Note: the PDK is modified. The flow below ran on IHP SG13G2 with a modified .lib file, in which the cells' delays, pin capacitances and power were randomly rescaled. The results are therefore not those of the original IHP SG13G2. The other PDK files (.lef, .gds, wire RC) are unchanged.

===== config.mk =====
export PLATFORM = ihp-sg13g2
export DESIGN_NAME = conv_window_fetch
export DESIGN_NICKNAME = d
export VERILOG_FILES = /design/src/rtl/cnn_pkg.sv /design/src/rtl/conv_win_addr_calc.sv /design/src/rtl/conv_window_fetch.sv
export SDC_FILE = /design/constraint.sdc
export NUM_CORES = 2
export LEC_CHECK = 0
export BUFFER_PORTS_ARGS = -buffer_cell sg13g2_buf_2
export CAP_MARGIN = 20
export CORE_ASPECT_RATIO = 0.5
export CORE_MARGIN = 17
export CORE_UTILIZATION = 35
export CTS_CLUSTER_DIAMETER = 60
export CTS_CLUSTER_SIZE = 6
export DETAILED_ROUTE_END_ITERATION = 10
export LIB_FILES = /design/modified/sg13g2_stdcell_typ_1p20V_25C.lib
export PLACE_DENSITY = 0.59
export SLEW_MARGIN = 10
export SYNTH_ARGS = -nofsm -noshare
export SYNTH_HDL_FRONTEND = slang
export SYNTH_SLANG_ARGS = --single-unit
export TNS_END_PERCENT = 1

===== constraint.sdc =====
create_clock -name clk -period 12.3 [get_ports clk]
set_input_delay 0.615 -clock clk [delete_from_list [all_inputs] [get_ports clk]]
set_output_delay 0.615 -clock clk [all_outputs]
set_load 0.1 [all_outputs]

===== src/rtl/cnn_pkg.sv =====
// Shared CNN datapath definitions: FSM encoding, default widths and tap-index helpers.
package cnn_pkg;

    localparam int unsigned ADDR_WIDTH_DEF = 32;
    localparam int unsigned WIDTH_DEF      = 16;
    localparam int unsigned K_DEF          = 5;

    typedef enum logic [1:0] {
        StIdle  = 2'd0,
        StScan  = 2'd1,
        StDrain = 2'd2
    } fsm_state_e;

    // Tap i of a KxK window sits at row ky(i), column kx(i) (row-major).
    function automatic int unsigned ky(input int unsigned i, input int unsigned k);
        return i / k;
    endfunction

    function automatic int unsigned kx(input int unsigned i, input int unsigned k);
        return i % k;
    endfunction

endpackage


===== src/rtl/conv_win_addr_calc.sv =====
// Combinational window address generator: one buffer address per KxK tap.
module conv_win_addr_calc
    import cnn_pkg::*;
#(
    parameter int unsigned IMG_W        = 32,
    parameter int unsigned K            = K_DEF,
    parameter int unsigned ADDR_WIDTH   = ADDR_WIDTH_DEF,
    parameter int unsigned OUT_PORT_NUM = K * K
) (
    input  logic [ADDR_WIDTH-1:0]              i_base,
    input  logic [15:0]                        i_row,
    input  logic [15:0]                        i_col,
    output logic [OUT_PORT_NUM*ADDR_WIDTH-1:0] o_addr
);

    for (genvar gi = 0; gi < OUT_PORT_NUM; gi++) begin : g_tap
        localparam int unsigned TapY = ky(gi, K);
        localparam int unsigned TapX = kx(gi, K);

        logic [ADDR_WIDTH-1:0] w_row_off;
        logic [ADDR_WIDTH-1:0] w_col_off;

        // Arithmetic wraps at 2^ADDR_WIDTH by construction.
        assign w_row_off = (ADDR_WIDTH'(i_row) + ADDR_WIDTH'(TapY)) * ADDR_WIDTH'(IMG_W);
        assign w_col_off = ADDR_WIDTH'(i_col) + ADDR_WIDTH'(TapX);
        assign o_addr[gi*ADDR_WIDTH +: ADDR_WIDTH] = i_base + w_row_off + w_col_off;
    end

endmodule


===== src/rtl/conv_window_fetch.sv =====
// Raster scan of a KxK valid-conv window over a feature map; fetches all taps from a
// multi-port buffer in one cycle and presents the registered window on valid/ready.
module conv_window_fetch
    import cnn_pkg::*;
#(
    parameter int unsigned IMG_W        = 32,
    parameter int unsigned IMG_H        = 32,
    parameter int unsigned K            = K_DEF,
    parameter int unsigned WIDTH        = WIDTH_DEF,
    parameter int unsigned ADDR_WIDTH   = ADDR_WIDTH_DEF,
    parameter int unsigned OUT_PORT_NUM = K * K
) (
    input  logic                               clk,
    input  logic                               rst_n,
    input  logic                               i_start,
    input  logic [ADDR_WIDTH-1:0]              i_base_addr,
    output logic                               o_busy,
    output logic                               o_done,
    output logic [OUT_PORT_NUM*ADDR_WIDTH-1:0] o_rd_addr_NP,
    input  logic [OUT_PORT_NUM*WIDTH-1:0]      i_rd_data_NP,
    output logic [OUT_PORT_NUM*WIDTH-1:0]      o_win_data,
    output logic                               o_win_valid,
    input  logic                               i_win_ready,
    output logic [15:0]                        o_win_row,
    output logic [15:0]                        o_win_col
);

    localparam int unsigned OUT_W = IMG_W - K + 1;
    localparam int unsigned OUT_H = IMG_H - K + 1;
    localparam logic [15:0] LastCol = 16'(OUT_W - 1);
    localparam logic [15:0] LastRow = 16'(OUT_H - 1);

    fsm_state_e                      r_state;
    logic [ADDR_WIDTH-1:0]           r_base;
    logic [15:0]                     r_row;
    logic [15:0]                     r_col;
    logic [OUT_PORT_NUM*WIDTH-1:0]   r_win_data;
    logic                            r_win_valid;
    logic [15:0]                     r_win_row;
    logic [15:0]                     r_win_col;
    logic                            r_done;
    logic                            w_capture;

    conv_win_addr_calc #(
        .IMG_W        (IMG_W),
        .K            (K),
        .ADDR_WIDTH   (ADDR_WIDTH),
        .OUT_PORT_NUM (OUT_PORT_NUM)
    ) u_addr_calc (
        .i_base (r_base),
        .i_row  (r_row),
        .i_col  (r_col),
        .o_addr (o_rd_addr_NP)
    );

    // Output slot is free when empty or being drained this cycle.
    assign w_capture = !r_win_valid || i_win_ready;

    always_ff @(posedge clk or negedge rst_n) begin
        if (!rst_n) begin
            r_state     <= StIdle;
            r_base      <= '0;
            r_row       <= '0;
            r_col       <= '0;
            r_win_data  <= '0;
            r_win_valid <= 1'b0;
            r_win_row   <= '0;
            r_win_col   <= '0;
            r_done      <= 1'b0;
        end else begin
            r_done <= 1'b0;
            unique case (r_state)
                StIdle: begin
                    if (i_start) begin
                        r_base  <= i_base_addr;
                        r_row   <= '0;
                        r_col   <= '0;
                        r_state <= StScan;
                    end
                end
                StScan: begin
                    if (w_capture) begin
                        r_win_data  <= i_rd_data_NP;
                        r_win_row   <= r_row;
                        r_win_col   <= r_col;
                        r_win_valid <= 1'b1;
                        if (r_col == LastCol) begin
                            r_col <= '0;
                            r_row <= r_row + 16'd1;
                            if (r_row == LastRow) begin
                                r_state <= StDrain;
                            end
                        end else begin
                            r_col <= r_col + 16'd1;
                        end
                    end
                end
                StDrain: begin
                    if (r_win_valid && i_win_ready) begin
                        r_win_valid <= 1'b0;
                        r_done      <= 1'b1;
                        r_state     <= StIdle;
                    end
                end
                default: r_state <= StIdle;
            endcase
        end
    end

    assign o_busy      = (r_state != StIdle);
    assign o_done      = r_done;
    assign o_win_data  = r_win_data;
    assign o_win_valid = r_win_valid;
    assign o_win_row   = r_win_row;
    assign o_win_col   = r_win_col;

endmodule


===== ihp-sg13g2_excerpts/config.mk =====
# From ihp-sg13g2/config.mk (excerpt)
# The design's config.mk overrides what is set with ?=.
export DONT_USE_CELLS += \
sg13g2_lgcp_1 \
sg13g2_sighold \
sg13g2_slgcp_1 \
sg13g2_dfrbp_2
export CORE_MARGIN ?= 17.5
export PLACE_DENSITY ?= 0.65
export MIN_ROUTING_LAYER    ?= Metal2
export MAX_ROUTING_LAYER    ?= Metal5

===== ihp-sg13g2_excerpts/tech.lef =====
# From ihp-sg13g2/lef/sg13g2_tech.lef (excerpt)
LAYER Metal2
  TYPE ROUTING ;
  DIRECTION VERTICAL ;
  PITCH 0.48 ;
  WIDTH 0.20 ;
END Metal2
LAYER Metal3
  TYPE ROUTING ;
  DIRECTION HORIZONTAL ;
  PITCH 0.42 ;
  WIDTH 0.20 ;
END Metal3
LAYER Metal4
  TYPE ROUTING ;
  DIRECTION VERTICAL ;
  PITCH 0.48 ;
  WIDTH 0.20 ;
END Metal4
LAYER Metal5
  TYPE ROUTING ;
  DIRECTION HORIZONTAL ;
  PITCH 0.42 ;
  WIDTH 0.20 ;
END Metal5
# From ihp-sg13g2/lef/sg13g2_stdcell.lef (excerpt)
SITE CoreSite
  CLASS CORE ;
  SIZE 0.48 BY 3.78 ;
END CoreSite

===== ihp-sg13g2_excerpts/setRC.tcl =====
# From ihp-sg13g2/setRC.tcl (excerpt)
# Resistance in kohm and capacitance in pF, per um of wire. Final timing uses extracted values instead.
set_layer_rc -layer Metal2 -resistance 2.53519E-03 -capacitance 1.69121E-04
set_layer_rc -layer Metal3 -resistance 1.54329E-03 -capacitance 1.82832E-04
set_layer_rc -layer Metal4 -resistance 6.31424E-04 -capacitance 1.66454E-04
set_layer_rc -layer Metal5 -resistance 6.84051E-04 -capacitance 8.57431E-05
set_wire_rc -signal -resistance 2.07259E-03 -capacitance 1.73072E-04
set_wire_rc -clock -resistance 2.48603E-03 -capacitance 1.44812E-04

===== ihp-sg13g2_excerpts/modified/cells.lib =====
/* Modified .lib (not the original IHP SG13G2 values) */
/* Excerpt of the modified library that the flow read. Cells: for some kinds of gate, the type with
   the most total area after synthesis. Some cells of the worst setup path after synthesis are
   included. Delay tables are given for some arcs of that path, cut to the rows and columns near its
   slews and loads. Where several tables fit an arc's edges, the slowest sets its delay; tables that
   set no delay on this path are left out. The other tables are samples, cut to their first index
   points. Everything else is left out. */
/* /design/modified/sg13g2_stdcell_typ_1p20V_25C.lib (modified) */
library (sg13g2_stdcell_typ_1p20V_25C) {
  delay_model : table_lookup;
  capacitive_load_unit (1,pf);
  leakage_power_unit : "1pW";
  time_unit : "1ns";
  voltage_unit : "1V";
  nom_voltage : 1.2;
  power_lut_template (POWER_7x7ds1) {
    variable_1 : input_transition_time;
    variable_2 : total_output_net_capacitance;
  }
  lu_table_template (TIMING_DELAY_7x7ds1) {
    variable_1 : input_net_transition;
    variable_2 : total_output_net_capacitance;
  }
  power_lut_template (passive_POWER_7x1ds1) {
    variable_1 : input_transition_time;
  }
  cell (sg13g2_a21oi_1) {
    area : 9.072;
    cell_leakage_power : 315.957;
    pin (Y) {
      direction : "output";
      function : "!((A1*A2)+B1)";
    }
    pin (A1) {
      direction : "input";
      capacitance : 0.00440032;
      rise_capacitance : 0.00435944;
      fall_capacitance : 0.0044412;
    }
    pin (A2) {
      direction : "input";
      capacitance : 0.00445226;
      rise_capacitance : 0.0045199;
      fall_capacitance : 0.00438461;
    }
    pin (B1) {
      direction : "input";
      capacitance : 0.0042023;
      rise_capacitance : 0.00430525;
      fall_capacitance : 0.00409937;
    }
  }
  cell (sg13g2_a221oi_1) {
    area : 14.5152;
    pin (Y) {
      direction : "output";
      function : "!((A1*A2)+(B1*B2)+C1)";
      timing () {
        related_pin : "C1";
        timing_sense : negative_unate;
        timing_type : combinational;
        when : "(!A1 * !A2 * B1 * !B2)";
        cell_fall (TIMING_DELAY_7x7ds1) {
          index_1 ("0.0186, 0.0966");
          index_2 ("0.001, 0.0234");
          values ( \
            "0.0221462, 0.06746", \
            "0.0442167, 0.108453" \
          );
        }
      }
    }
    pin (A1) {
      direction : "input";
      capacitance : 0.00433116;
      rise_capacitance : 0.00429422;
      fall_capacitance : 0.0043681;
    }
    pin (A2) {
      direction : "input";
      capacitance : 0.00438361;
      rise_capacitance : 0.00445411;
      fall_capacitance : 0.00431312;
    }
    pin (B1) {
      direction : "input";
      capacitance : 0.00426981;
      rise_capacitance : 0.00425767;
      fall_capacitance : 0.00428196;
    }
    pin (B2) {
      direction : "input";
      capacitance : 0.00441006;
      rise_capacitance : 0.00450447;
      fall_capacitance : 0.00431567;
    }
    pin (C1) {
      direction : "input";
      capacitance : 0.00416961;
      rise_capacitance : 0.00428272;
      fall_capacitance : 0.00405651;
    }
  }
  cell (sg13g2_and2_1) {
    area : 9.072;
    cell_leakage_power : 177.517;
    pin (X) {
      direction : "output";
      function : "(A*B)";
    }
    pin (A) {
      direction : "input";
      capacitance : 0.00277139;
      rise_capacitance : 0.00277336;
      fall_capacitance : 0.00276941;
    }
    pin (B) {
      direction : "input";
      capacitance : 0.00276437;
      rise_capacitance : 0.00282256;
      fall_capacitance : 0.00270619;
    }
  }
  cell (sg13g2_and4_1) {
    area : 14.5152;
    pin (X) {
      direction : "output";
      function : "(A*B*C*D)";
      timing () {
        related_pin : "B";
        timing_sense : positive_unate;
        timing_type : combinational;
        cell_rise (TIMING_DELAY_7x7ds1) {
          index_1 ("0.0186, 0.0966, 0.174");
          index_2 ("0.001, 0.0234");
          values ( \
            "0.172237, 0.284576", \
            "0.212012, 0.324736", \
            "0.243756, 0.358452" \
          );
        }
      }
    }
    pin (A) {
      direction : "input";
      capacitance : 0.00258305;
      rise_capacitance : 0.00256848;
      fall_capacitance : 0.00259762;
    }
    pin (B) {
      direction : "input";
      capacitance : 0.00272041;
      rise_capacitance : 0.00275798;
      fall_capacitance : 0.00268283;
    }
    pin (C) {
      direction : "input";
      capacitance : 0.0027154;
      rise_capacitance : 0.00276312;
      fall_capacitance : 0.00266768;
    }
    pin (D) {
      direction : "input";
      capacitance : 0.00272407;
      rise_capacitance : 0.00278208;
      fall_capacitance : 0.00266605;
    }
  }
  cell (sg13g2_buf_1) {
    area : 7.2576;
    cell_leakage_power : 193.055;
    pin (X) {
      direction : "output";
      function : "A";
    }
    pin (A) {
      direction : "input";
      capacitance : 0.00325928;
      rise_capacitance : 0.00330153;
      fall_capacitance : 0.00321703;
    }
  }
  cell (sg13g2_buf_4) {
    area : 14.5152;
    pin (X) {
      direction : "output";
      function : "A";
      timing () {
        related_pin : "A";
        timing_sense : positive_unate;
        timing_type : combinational;
        cell_rise (TIMING_DELAY_7x7ds1) {
          index_1 ("0.0186, 0.0966");
          index_2 ("0.001, 0.0936");
          values ( \
            "0.0843266, 0.174302", \
            "0.133949, 0.225331" \
          );
        }
      }
    }
    pin (A) {
      direction : "input";
      capacitance : 0.0053311;
      rise_capacitance : 0.00555725;
      fall_capacitance : 0.00510496;
    }
  }
  cell (sg13g2_dfrbpq_1) {
    area : 48.9888;
    cell_leakage_power : 684.091;
    pin (Q) {
      direction : "output";
      function : "IQ";
      timing () {
        related_pin : "CLK";
        timing_sense : non_unate;
        timing_type : rising_edge;
        cell_rise (TIMING_DELAY_7x7ds1) {
          index_1 ("0.0186, 0.0966");
          index_2 ("0.001, 0.0234, 0.039");
          values ( \
            "0.12505, 0.177245, 0.211898", \
            "0.155106, 0.207762, 0.242507" \
          );
        }
      }
    }
    pin (CLK) {
      direction : "input";
      capacitance : 0.00365598;
      rise_capacitance : 0.00391954;
      fall_capacitance : 0.00334848;
      internal_power () {
        rise_power (passive_POWER_7x1ds1) {
          index_1 ("0.0186, 0.0966, 0.174");
          values ( \
            "0.0128143, 0.0123662, 0.0123968" \
          );
        }
      }
    }
    pin (D) {
      direction : "input";
      capacitance : 0.0018739;
      rise_capacitance : 0.00186058;
      fall_capacitance : 0.00188723;
    }
    pin (RESET_B) {
      direction : "input";
      capacitance : 0.00671439;
      rise_capacitance : 0.0067275;
      fall_capacitance : 0.00670346;
    }
    ff (IQ,IQN) {
      clear : "RESET_B'";
      clocked_on : "CLK";
      next_state : "D";
    }
  }
  cell (sg13g2_inv_1) {
    area : 5.4432;
    cell_leakage_power : 137.347;
    pin (Y) {
      direction : "output";
      function : "!(A)";
      timing () {
        related_pin : "A";
        timing_sense : negative_unate;
        timing_type : combinational;
        cell_rise (TIMING_DELAY_7x7ds1) {
          index_1 ("0.0186, 0.0966");
          index_2 ("0.001, 0.0234");
          values ( \
            "0.0191252, 0.0789541", \
            "0.0370451, 0.118462" \
          );
        }
      }
    }
    pin (A) {
      direction : "input";
      capacitance : 0.00332624;
      rise_capacitance : 0.00338627;
      fall_capacitance : 0.00326622;
    }
  }
  cell (sg13g2_mux2_1) {
    area : 18.144;
    cell_leakage_power : 364.582;
    pin (X) {
      direction : "output";
      function : "(!S*A0)+(S*A1)";
      timing () {
        related_pin : "A0";
        timing_sense : positive_unate;
        timing_type : combinational;
        cell_rise (TIMING_DELAY_7x7ds1) {
          index_1 ("0.0186, 0.0966, 0.174");
          index_2 ("0.001, 0.0234, 0.039");
          values ( \
            "0.0769849, 0.1458, 0.189055", \
            "0.111591, 0.18073, 0.22408", \
            "0.13514, 0.20515, 0.248638" \
          );
        }
      }
      internal_power () {
        related_pin : "S";
        rise_power (POWER_7x7ds1) {
          index_1 ("0.0186, 0.0966, 0.174");
          index_2 ("0.001, 0.0234");
          values ( \
            "0.0105291, 0.0109705", \
            "0.0104231, 0.0108422", \
            "0.0103869, 0.0107239" \
          );
        }
      }
    }
    pin (A0) {
      direction : "input";
      capacitance : 0.00283616;
      rise_capacitance : 0.00287947;
      fall_capacitance : 0.00279284;
    }
    pin (A1) {
      direction : "input";
      capacitance : 0.0029423;
      rise_capacitance : 0.00298544;
      fall_capacitance : 0.00289917;
    }
    pin (S) {
      direction : "input";
      capacitance : 0.00515132;
      rise_capacitance : 0.00519852;
      fall_capacitance : 0.00510411;
    }
  }
  cell (sg13g2_nand2_1) {
    area : 7.2576;
    cell_leakage_power : 199.864;
    pin (Y) {
      direction : "output";
      function : "!(A*B)";
    }
    pin (A) {
      direction : "input";
      capacitance : 0.00369399;
      rise_capacitance : 0.00374738;
      fall_capacitance : 0.0036406;
    }
    pin (B) {
      direction : "input";
      capacitance : 0.00381199;
      rise_capacitance : 0.00396292;
      fall_capacitance : 0.00366106;
    }
  }
  cell (sg13g2_nand4_1) {
    area : 10.8864;
    pin (Y) {
      direction : "output";
      function : "!(A*B*C*D)";
      timing () {
        related_pin : "A";
        timing_sense : negative_unate;
        timing_type : combinational;
        cell_fall (TIMING_DELAY_7x7ds1) {
          index_1 ("0.0186, 0.0966");
          index_2 ("0.001, 0.0234");
          values ( \
            "0.066285, 0.274004", \
            "0.0966092, 0.312621" \
          );
        }
      }
    }
    pin (A) {
      direction : "input";
      capacitance : 0.00367492;
      rise_capacitance : 0.00371516;
      fall_capacitance : 0.00363466;
    }
    pin (B) {
      direction : "input";
      capacitance : 0.00385324;
      rise_capacitance : 0.00397693;
      fall_capacitance : 0.00372952;
    }
    pin (C) {
      direction : "input";
      capacitance : 0.00387721;
      rise_capacitance : 0.00401718;
      fall_capacitance : 0.00373724;
    }
    pin (D) {
      direction : "input";
      capacitance : 0.00383916;
      rise_capacitance : 0.00399523;
      fall_capacitance : 0.0036831;
    }
  }
  cell (sg13g2_nor2_1) {
    area : 7.2576;
    cell_leakage_power : 218.918;
    pin (Y) {
      direction : "output";
      function : "!(A+B)";
      timing () {
        related_pin : "A";
        timing_sense : negative_unate;
        timing_type : combinational;
        cell_rise (TIMING_DELAY_7x7ds1) {
          index_1 ("0.0186, 0.0966, 0.174");
          index_2 ("0.001, 0.0234");
          values ( \
            "0.0335583, 0.138334", \
            "0.0524885, 0.163232", \
            "0.0627744, 0.184957" \
          );
        }
      }
    }
    pin (A) {
      direction : "input";
      capacitance : 0.00440899;
      rise_capacitance : 0.00436766;
      fall_capacitance : 0.00445031;
    }
    pin (B) {
      direction : "input";
      capacitance : 0.00423264;
      rise_capacitance : 0.00433952;
      fall_capacitance : 0.00412574;
    }
  }
  cell (sg13g2_o21ai_1) {
    area : 9.072;
    cell_leakage_power : 169.698;
    pin (Y) {
      direction : "output";
      function : "!((A1+A2)*B1)";
      timing () {
        related_pin : "A2";
        timing_sense : negative_unate;
        timing_type : combinational;
        cell_fall (TIMING_DELAY_7x7ds1) {
          index_1 ("0.0186, 0.0966, 0.174, 0.3294, 0.6408");
          index_2 ("0.001, 0.0234, 0.039");
          values ( \
            "0.0546581, 0.185805, 0.275025", \
            "0.0869662, 0.23455, 0.324922", \
            "0.104627, 0.274736, 0.369392", \
            "0.12552, 0.339451, 0.445503", \
            "0.147208, 0.437059, 0.567251" \
          );
        }
      }
    }
    pin (A1) {
      direction : "input";
      capacitance : 0.00411329;
      rise_capacitance : 0.0042263;
      fall_capacitance : 0.00400028;
    }
    pin (A2) {
      direction : "input";
      capacitance : 0.00407553;
      rise_capacitance : 0.0043036;
      fall_capacitance : 0.00384747;
    }
    pin (B1) {
      direction : "input";
      capacitance : 0.00391575;
      rise_capacitance : 0.00402554;
      fall_capacitance : 0.00380596;
    }
  }
  cell (sg13g2_or2_1) {
    area : 9.072;
    cell_leakage_power : 237.833;
    pin (X) {
      direction : "output";
      function : "(A+B)";
    }
    pin (A) {
      direction : "input";
      capacitance : 0.00274031;
      rise_capacitance : 0.00272982;
      fall_capacitance : 0.00275079;
    }
    pin (B) {
      direction : "input";
      capacitance : 0.0025498;
      rise_capacitance : 0.00260735;
      fall_capacitance : 0.00249225;
    }
  }
  cell (sg13g2_or3_1) {
    area : 12.7008;
    pin (X) {
      direction : "output";
      function : "(A+B+C)";
      timing () {
        related_pin : "B";
        timing_sense : positive_unate;
        timing_type : combinational;
        cell_rise (TIMING_DELAY_7x7ds1) {
          index_1 ("0.0966, 0.174");
          index_2 ("0.001, 0.0234");
          values ( \
            "0.129082, 0.215272", \
            "0.161953, 0.249782" \
          );
        }
      }
    }
    pin (A) {
      direction : "input";
      capacitance : 0.0028796;
      rise_capacitance : 0.00289134;
      fall_capacitance : 0.00286786;
    }
    pin (B) {
      direction : "input";
      capacitance : 0.00280567;
      rise_capacitance : 0.00284646;
      fall_capacitance : 0.00276488;
    }
    pin (C) {
      direction : "input";
      capacitance : 0.00266742;
      rise_capacitance : 0.00277432;
      fall_capacitance : 0.00256053;
    }
  }
  cell (sg13g2_xnor2_1) {
    area : 14.5152;
    cell_leakage_power : 412.906;
    pin (Y) {
      direction : "output";
      function : "!(A^B)";
      timing () {
        related_pin : "B";
        timing_sense : non_unate;
        timing_type : combinational;
        cell_rise (TIMING_DELAY_7x7ds1) {
          index_1 ("0.0186, 0.0966, 0.174, 0.3294, 0.6408");
          index_2 ("0.001, 0.0234, 0.039, 0.0648, 0.108, 0.18");
          values ( \
            "0.0626962, 0.239679, 0.35941, 0.55708, 0.887646, 1.43822", \
            "0.100334, 0.287577, 0.407693, 0.60552, 0.936732, 1.48729", \
            "0.123939, 0.333161, 0.454566, 0.652413, 0.983381, 1.53521", \
            "0.155887, 0.412962, 0.545574, 0.74899, 1.08043, 1.63079", \
            "0.199278, 0.535281, 0.697323, 0.927777, 1.27598, 1.83081" \
          );
        }
      }
      internal_power () {
        related_pin : "B";
        rise_power (POWER_7x7ds1) {
          index_1 ("0.0186, 0.0966");
          index_2 ("0.001, 0.0234");
          values ( \
            "0.00652282, 0.00649571", \
            "0.00624633, 0.0063756" \
          );
        }
      }
    }
    pin (A) {
      direction : "input";
      capacitance : 0.00798294;
      rise_capacitance : 0.00803007;
      fall_capacitance : 0.00793581;
    }
    pin (B) {
      direction : "input";
      capacitance : 0.0072254;
      rise_capacitance : 0.00725565;
      fall_capacitance : 0.00719515;
    }
  }
}

Results with the modified .lib:
# [Use of the excerpt's cells after synthesis]
[synth_cell_usage] cell="dfrbpq_1" n=500 total_area_um2=24494.4
[synth_cell_usage] cell="xnor2_1" n=978 total_area_um2=14195.9
[synth_cell_usage] cell="mux2_1" n=461 total_area_um2=8364.4
[synth_cell_usage] cell="o21ai_1" n=478 total_area_um2=4336.4
[synth_cell_usage] cell="nand2_1" n=594 total_area_um2=4311.0
[synth_cell_usage] cell="nor2_1" n=562 total_area_um2=4078.8
[synth_cell_usage] cell="buf_1" n=559 total_area_um2=4057.0
[synth_cell_usage] cell="a21oi_1" n=307 total_area_um2=2785.1
[synth_cell_usage] cell="a221oi_1" n=119 total_area_um2=1727.3
[synth_cell_usage] cell="buf_4" n=92 total_area_um2=1335.4
[synth_cell_usage] cell="and2_1" n=110 total_area_um2=997.9
[synth_cell_usage] cell="inv_1" n=145 total_area_um2=789.3
[synth_cell_usage] cell="nand4_1" n=70 total_area_um2=762.0
[synth_cell_usage] cell="or2_1" n=56 total_area_um2=508.0
[synth_cell_usage] cell="or3_1" n=29 total_area_um2=368.3
[synth_cell_usage] cell="and4_1" n=19 total_area_um2=275.8
[synth_cell_usage] cell="types not in the excerpt (26)" n=1241 total_area_um2=13794.8
[synth_cell_usage] cell="total" n=6320 total_area_um2=87181.9

# [Worst setup path after synthesis, arc by arc]
# Ideal clock, no wire load.
[synth_launch] path_kind="register to output" launch_clock_arrival_ns=0.0000
[synth_arcs] cell="dfrbpq_1" pins="CLK to Q" edge_in_out="rise to rise" input_transition_ns=0.0000 fanout=1 load_cap_pF=0.0125 cell_delay_ns=0.1447 out_arrival_ns=0.1447
[synth_arcs] cell="buf_8" pins="A to X" edge_in_out="rise to rise" input_transition_ns=0.0492 fanout=4 load_cap_pF=0.0344 cell_delay_ns=0.0997 out_arrival_ns=0.2444
[synth_arcs] cell="buf_16" pins="A to X" edge_in_out="rise to rise" input_transition_ns=0.0378 fanout=10 load_cap_pF=0.0579 cell_delay_ns=0.0911 out_arrival_ns=0.3356
[synth_arcs] cell="buf_16" pins="A to X" edge_in_out="rise to rise" input_transition_ns=0.0346 fanout=10 load_cap_pF=0.0504 cell_delay_ns=0.0875 out_arrival_ns=0.4230
[synth_arcs] cell="nand4_1" pins="C to Y" edge_in_out="rise to fall" input_transition_ns=0.0323 fanout=3 load_cap_pF=0.0153 cell_delay_ns=0.2294 out_arrival_ns=0.6524
[synth_arcs] cell="xnor2_1" pins="B to Y" edge_in_out="fall to rise" input_transition_ns=0.2332 fanout=2 load_cap_pF=0.0105 cell_delay_ns=0.2323 out_arrival_ns=0.8848
[synth_arcs] cell="nand2b_2" pins="A_N to Y" edge_in_out="rise to rise" input_transition_ns=0.1950 fanout=4 load_cap_pF=0.0136 cell_delay_ns=0.1838 out_arrival_ns=1.0686
[synth_arcs] cell="nand4_1" pins="A to Y" edge_in_out="rise to fall" input_transition_ns=0.0592 fanout=1 load_cap_pF=0.0037 cell_delay_ns=0.1077 out_arrival_ns=1.1763
[synth_arcs] cell="buf_2" pins="A to X" edge_in_out="fall to fall" input_transition_ns=0.0980 fanout=4 load_cap_pF=0.0168 cell_delay_ns=0.1421 out_arrival_ns=1.3184
[synth_arcs] cell="a221oi_1" pins="B1 to Y" edge_in_out="fall to rise" input_transition_ns=0.0484 fanout=2 load_cap_pF=0.0071 cell_delay_ns=0.1411 out_arrival_ns=1.4595
[synth_arcs] cell="or3_1" pins="B to X" edge_in_out="rise to rise" input_transition_ns=0.1385 fanout=1 load_cap_pF=0.0033 cell_delay_ns=0.1558 out_arrival_ns=1.6154
[synth_arcs] cell="buf_1" pins="A to X" edge_in_out="rise to rise" input_transition_ns=0.0483 fanout=3 load_cap_pF=0.0144 cell_delay_ns=0.1212 out_arrival_ns=1.7366
[synth_arcs] cell="[... 2 more ...]"
[synth_arcs] cell="a221oi_1" pins="C1 to Y" edge_in_out="rise to fall" input_transition_ns=0.0728 fanout=1 load_cap_pF=0.0042 cell_delay_ns=0.0459 out_arrival_ns=2.0832
[synth_arcs] cell="a22oi_1" pins="B1 to Y" edge_in_out="fall to rise" input_transition_ns=0.0794 fanout=1 load_cap_pF=0.0043 cell_delay_ns=0.0886 out_arrival_ns=2.1718
[synth_arcs] cell="a221oi_1" pins="B1 to Y" edge_in_out="rise to fall" input_transition_ns=0.0735 fanout=2 load_cap_pF=0.0119 cell_delay_ns=0.1038 out_arrival_ns=2.2756
[synth_arcs] cell="o21ai_1" pins="A1 to Y" edge_in_out="fall to rise" input_transition_ns=0.1078 fanout=2 load_cap_pF=0.0123 cell_delay_ns=0.2502 out_arrival_ns=2.5258
[synth_arcs] cell="o21ai_1" pins="A2 to Y" edge_in_out="rise to fall" input_transition_ns=0.2228 fanout=3 load_cap_pF=0.0154 cell_delay_ns=0.2298 out_arrival_ns=2.7556
[synth_arcs] cell="o21ai_1" pins="A2 to Y" edge_in_out="fall to rise" input_transition_ns=0.1680 fanout=2 load_cap_pF=0.0067 cell_delay_ns=0.2116 out_arrival_ns=2.9671
[synth_arcs] cell="and4_1" pins="B to X" edge_in_out="rise to rise" input_transition_ns=0.1702 fanout=1 load_cap_pF=0.0056 cell_delay_ns=0.2655 out_arrival_ns=3.2327
[synth_arcs] cell="buf_4" pins="A to X" edge_in_out="rise to rise" input_transition_ns=0.0685 fanout=7 load_cap_pF=0.0300 cell_delay_ns=0.1446 out_arrival_ns=3.3772
[synth_arcs] cell="and2_2" pins="A to X" edge_in_out="rise to rise" input_transition_ns=0.0575 fanout=1 load_cap_pF=0.0125 cell_delay_ns=0.1619 out_arrival_ns=3.5391
[synth_arcs] cell="buf_8" pins="A to X" edge_in_out="rise to rise" input_transition_ns=0.0669 fanout=5 load_cap_pF=0.0238 cell_delay_ns=0.1051 out_arrival_ns=3.6442
[synth_arcs] cell="o21ai_1" pins="A2 to Y" edge_in_out="rise to fall" input_transition_ns=0.0328 fanout=1 load_cap_pF=0.0072 cell_delay_ns=0.0976 out_arrival_ns=3.7418
[synth_arcs] cell="xnor2_1" pins="B to Y" edge_in_out="fall to rise" input_transition_ns=0.0912 fanout=1 load_cap_pF=0.1000 cell_delay_ns=0.8720 out_arrival_ns=4.6138
[synth_path_end] arrival_time_ns=4.6138 required_ns=11.6850 setup_slack_ns=7.0712

Results with the modified .lib:
==> flow_summary_export.csv <==
group,metric,value,unit
worst_setup_path,cp.arrival,8250,ps
sta,finalSetupTns,0,ps
layout,drive_above_1_share,23.3,%
drt,wl_per_cell,52.7,microns
sta,post-route-period-util,72.1,%
synthesis,synthCells,6320,
sta,drv_fanout,1,
layout,syn2layout_area_growth,21.5,%
global_routing,grt_pass1_vias,52188,
outcome,status,"complete, but fails checks",
global_routing,grt_max_degree,17,
floorplanning,io_pins,1671,
outcome,violations,"fanout limit",
sta,rsz0062_at_grt,"false",
worst_setup_path,r2r_cells,12,
layout,layout_commonest_cell,"buf_2",
floorplanning,rows,92,
worst_setup_path,startpoint_type,"flip-flop",
synthesis,syn_area_per_cell,13.8,sq um
clock_tree,cts.clk_slew.worst_paths,30,ps
placement,post-place-ws,3880,ps
clock_tree,cts_tree,"done",
worst_setup_path,r2r_end,"o_win_data[13]",
drt,vias,54731,
drt,dr.pass1.iters,5,
drt,routed_wl,418000,microns
worst_setup_path,end_kind,"primary output",
placement,numPortBuffers,1670,
placement,gp_congestion,0.673,
worst_setup_path,critical_path_class,"reg2out",
power,p_leak,16700,nW
worst_setup_path,crit_end,"o_rd_addr_NP[254]",
global_routing,grt.total_usage,17.8,%
global_routing,grt_pass1_wl,540000,microns
floorplanning,die_height,387,microns
worst_setup_path,path_max_fanout,8,
sta,worst_pin_slew,1400,ps
clock_tree,clk_latency,540,ps
sta,min_period,8870,ps
worst_setup_path,crit_start,"r_row[2]",
worst_setup_path,worstReg2RegStart,"o_win_valid",
global_routing,overflow,0,
floorplanning,coreArea,0.245,sq mm
sta,maxSlewViolCount,0,
sta,fmax,0.113,GHz
synthesis,synth_ff_type,"dfrbpq_1",
worst_setup_path,reg2reg_slack,8330,ps
sta,fin_skew,82.1,ps
sta,setup_slack,3430,ps
min_path,holdCritPathClass,"reg2reg",
layout,final_cells,7936,
power,peakVddDrop,6.24,mV
layout,final_nets,8349,
synthesis,yosys_warnings,1,
drt,drc_errors,0,
drt,viasPerCell,6.90,
floorplanning,die_w,740,microns
synthesis,synth_cell_types,42,
clock_tree,post-cts-setup-buffers,0,
clock_tree,cts_root_buffer,"buf_16",
floorplanning,start_util,35.6,%
global_routing,antenna_found_initial,1,
synthesis,syn-cell-area,0.0872,sq mm
synthesis,synth-seq-cells,500,
drt,detail-route-antenna-nets,0,
power,p_per_area,133,mW/mm^2
placement,dpl.cell_count,7674,
sta,finalHoldViolations,0,
synthesis,synth_seq_area_share,28.1,%
clock_tree,cts_buffer_depth,3,
clock_tree,ctsResizeCount,0,
layout,layout.cells.most_common_list,"1680 x buf_2, 978 x xnor2_1, 594 x nand2_1",
clock_tree,cts_buffers,107,
worst_setup_path,cp.required,11680,ps
clock_tree,cts_sinks,500,
floorplanning,tapCellCount,0,
placement,dpl.hpwl,365000,microns
sta,slew_headroom,44.2,%
floorplanning,dieArea,0.286,sq mm
clock_tree,ctsHtreeMaxLevel,4,
flow_run,max-cap-violations,0,
sta,setup_viol,0,
drt,drt_iter0_markers,4874,
synthesis,syn-num-nets,6756,
layout,n_antenna_cell,0,
-- Yosys cell counts, drive strengths merged (112+ instances only) --
cell,count,share of area [%]
a21oi,312,3.3
inv,151,0.96
xor2,173,2.9
nand3,186,1.9
and2,112,1.2
xnor2,978,16
o21ai,478,5.0
mux2,461,9.6
nor2,568,4.8
buf,882,9.1
dfrbpq,500,28
a221oi,119,2.0
nor3,144,1.6
nand2,600,5.0
-- what timing repair did --
action                                 in CTS  in global routing
hold buffers                              130                  0
setup endpoints to repair                   0                  0
endpoints found under the hold margin     130                  0
-- per-stage QoR --
stage	instance area (sq um)	hold slack, ps	util, %	power, W
after CTS	106000	0.994	43.2	0.0140
after floorplan	87200	332	-	0.00916
after global placement	98500	268	40.2	0.0111
final	106000	275	43.2	0.0141
after detailed placement	98500	270	40.2	0.0111
after global routing	106000	29.9	43.2	0.0144
-- worst min path at each step --
stage                     slack, ps              end        startpoint  cells past startpoint
after floorplan                 330           o_done        r_state[1]                      2
after global placement          270     o_win_row[7]      o_win_row[7]                      2
after detailed placement        270  o_win_data[278]   o_win_data[278]                      1
after CTS                         1   o_win_data[75]  i_rd_data_NP[75]                      2
after global routing             30   o_win_data[78]  i_rd_data_NP[78]                      2
final                           270   o_win_data[61]    o_win_data[61]                      1
-- routing by layer --
layer	track usage [%]	wire [microns]	vias up
Metal5	1.38	9700	-
Metal2	37.1	177000	27193
Metal4	0.977	25300	230
Metal1	-	-	24454
Metal3	32.1	206000	2854
-- flip-flops by register name, indices dropped and copies added, names as in the netlist --
register	cells
o_win_data	400
r_base	32
o_win_col	16
o_win_row	16
r_col	16
r_row	16
r_state	2
o_done	1
o_win_valid	1
-- logic make-up after synthesis --
logic type                Yosys count  share of synthesized area (%)
AOI/OAI and AO/OA                1108                           12.9
xor gates and xnor gates         1151                           19.2
buffers and inverters            1033                           10.1
DFF                               500                           28.1
muxes                             461                           9.59
and+or+nand+nor                  2067                           20.1
-- layout make-up --
| type | count | area [sq um] |
|---|---|---|
| Clock buffer | 125 | 5260 |
| Timing Repair Buffer | 2366 | 21400 |
| Fill cell | 15459 | 139000 |
| Multi-Input combinational cell | 4787 | 53900 |
| Sequential cell | 500 | 24500 |
| Inverter | 151 | 833 |
| Clock inverter | 7 | 68.9 |
-- worst max-delay path, cell delays in order, from the launching register on --
cell and delay, ps:
dfrbpq_1 190, buf_1 250, buf_1 320, buf_1 240
nand3_1 330, xnor2_1 310, nand3_1 130, nand4_1 400
a21oi_1 250, o21ai_1 360, a221oi_1 360, o21ai_1 210
nand3_1 180, nor2_1 60, o21ai_1 660, xnor2_1 1100
and2_1 360, buf_1 410, nor2b_1 470, nand3_1 430
and2_1 240, xnor2_1 180, buf_2 340
-- where the power goes --
part | switching, W | total (W) | internal (W)
Combinational | 0.00648 | 0.00833 | 0.00185
Sequential | 0.000107 | 0.00285 | 0.00275
Clock | 0.000805 | 0.00291 | 0.00209
Note: power is estimated with default switching activity, not from simulation.
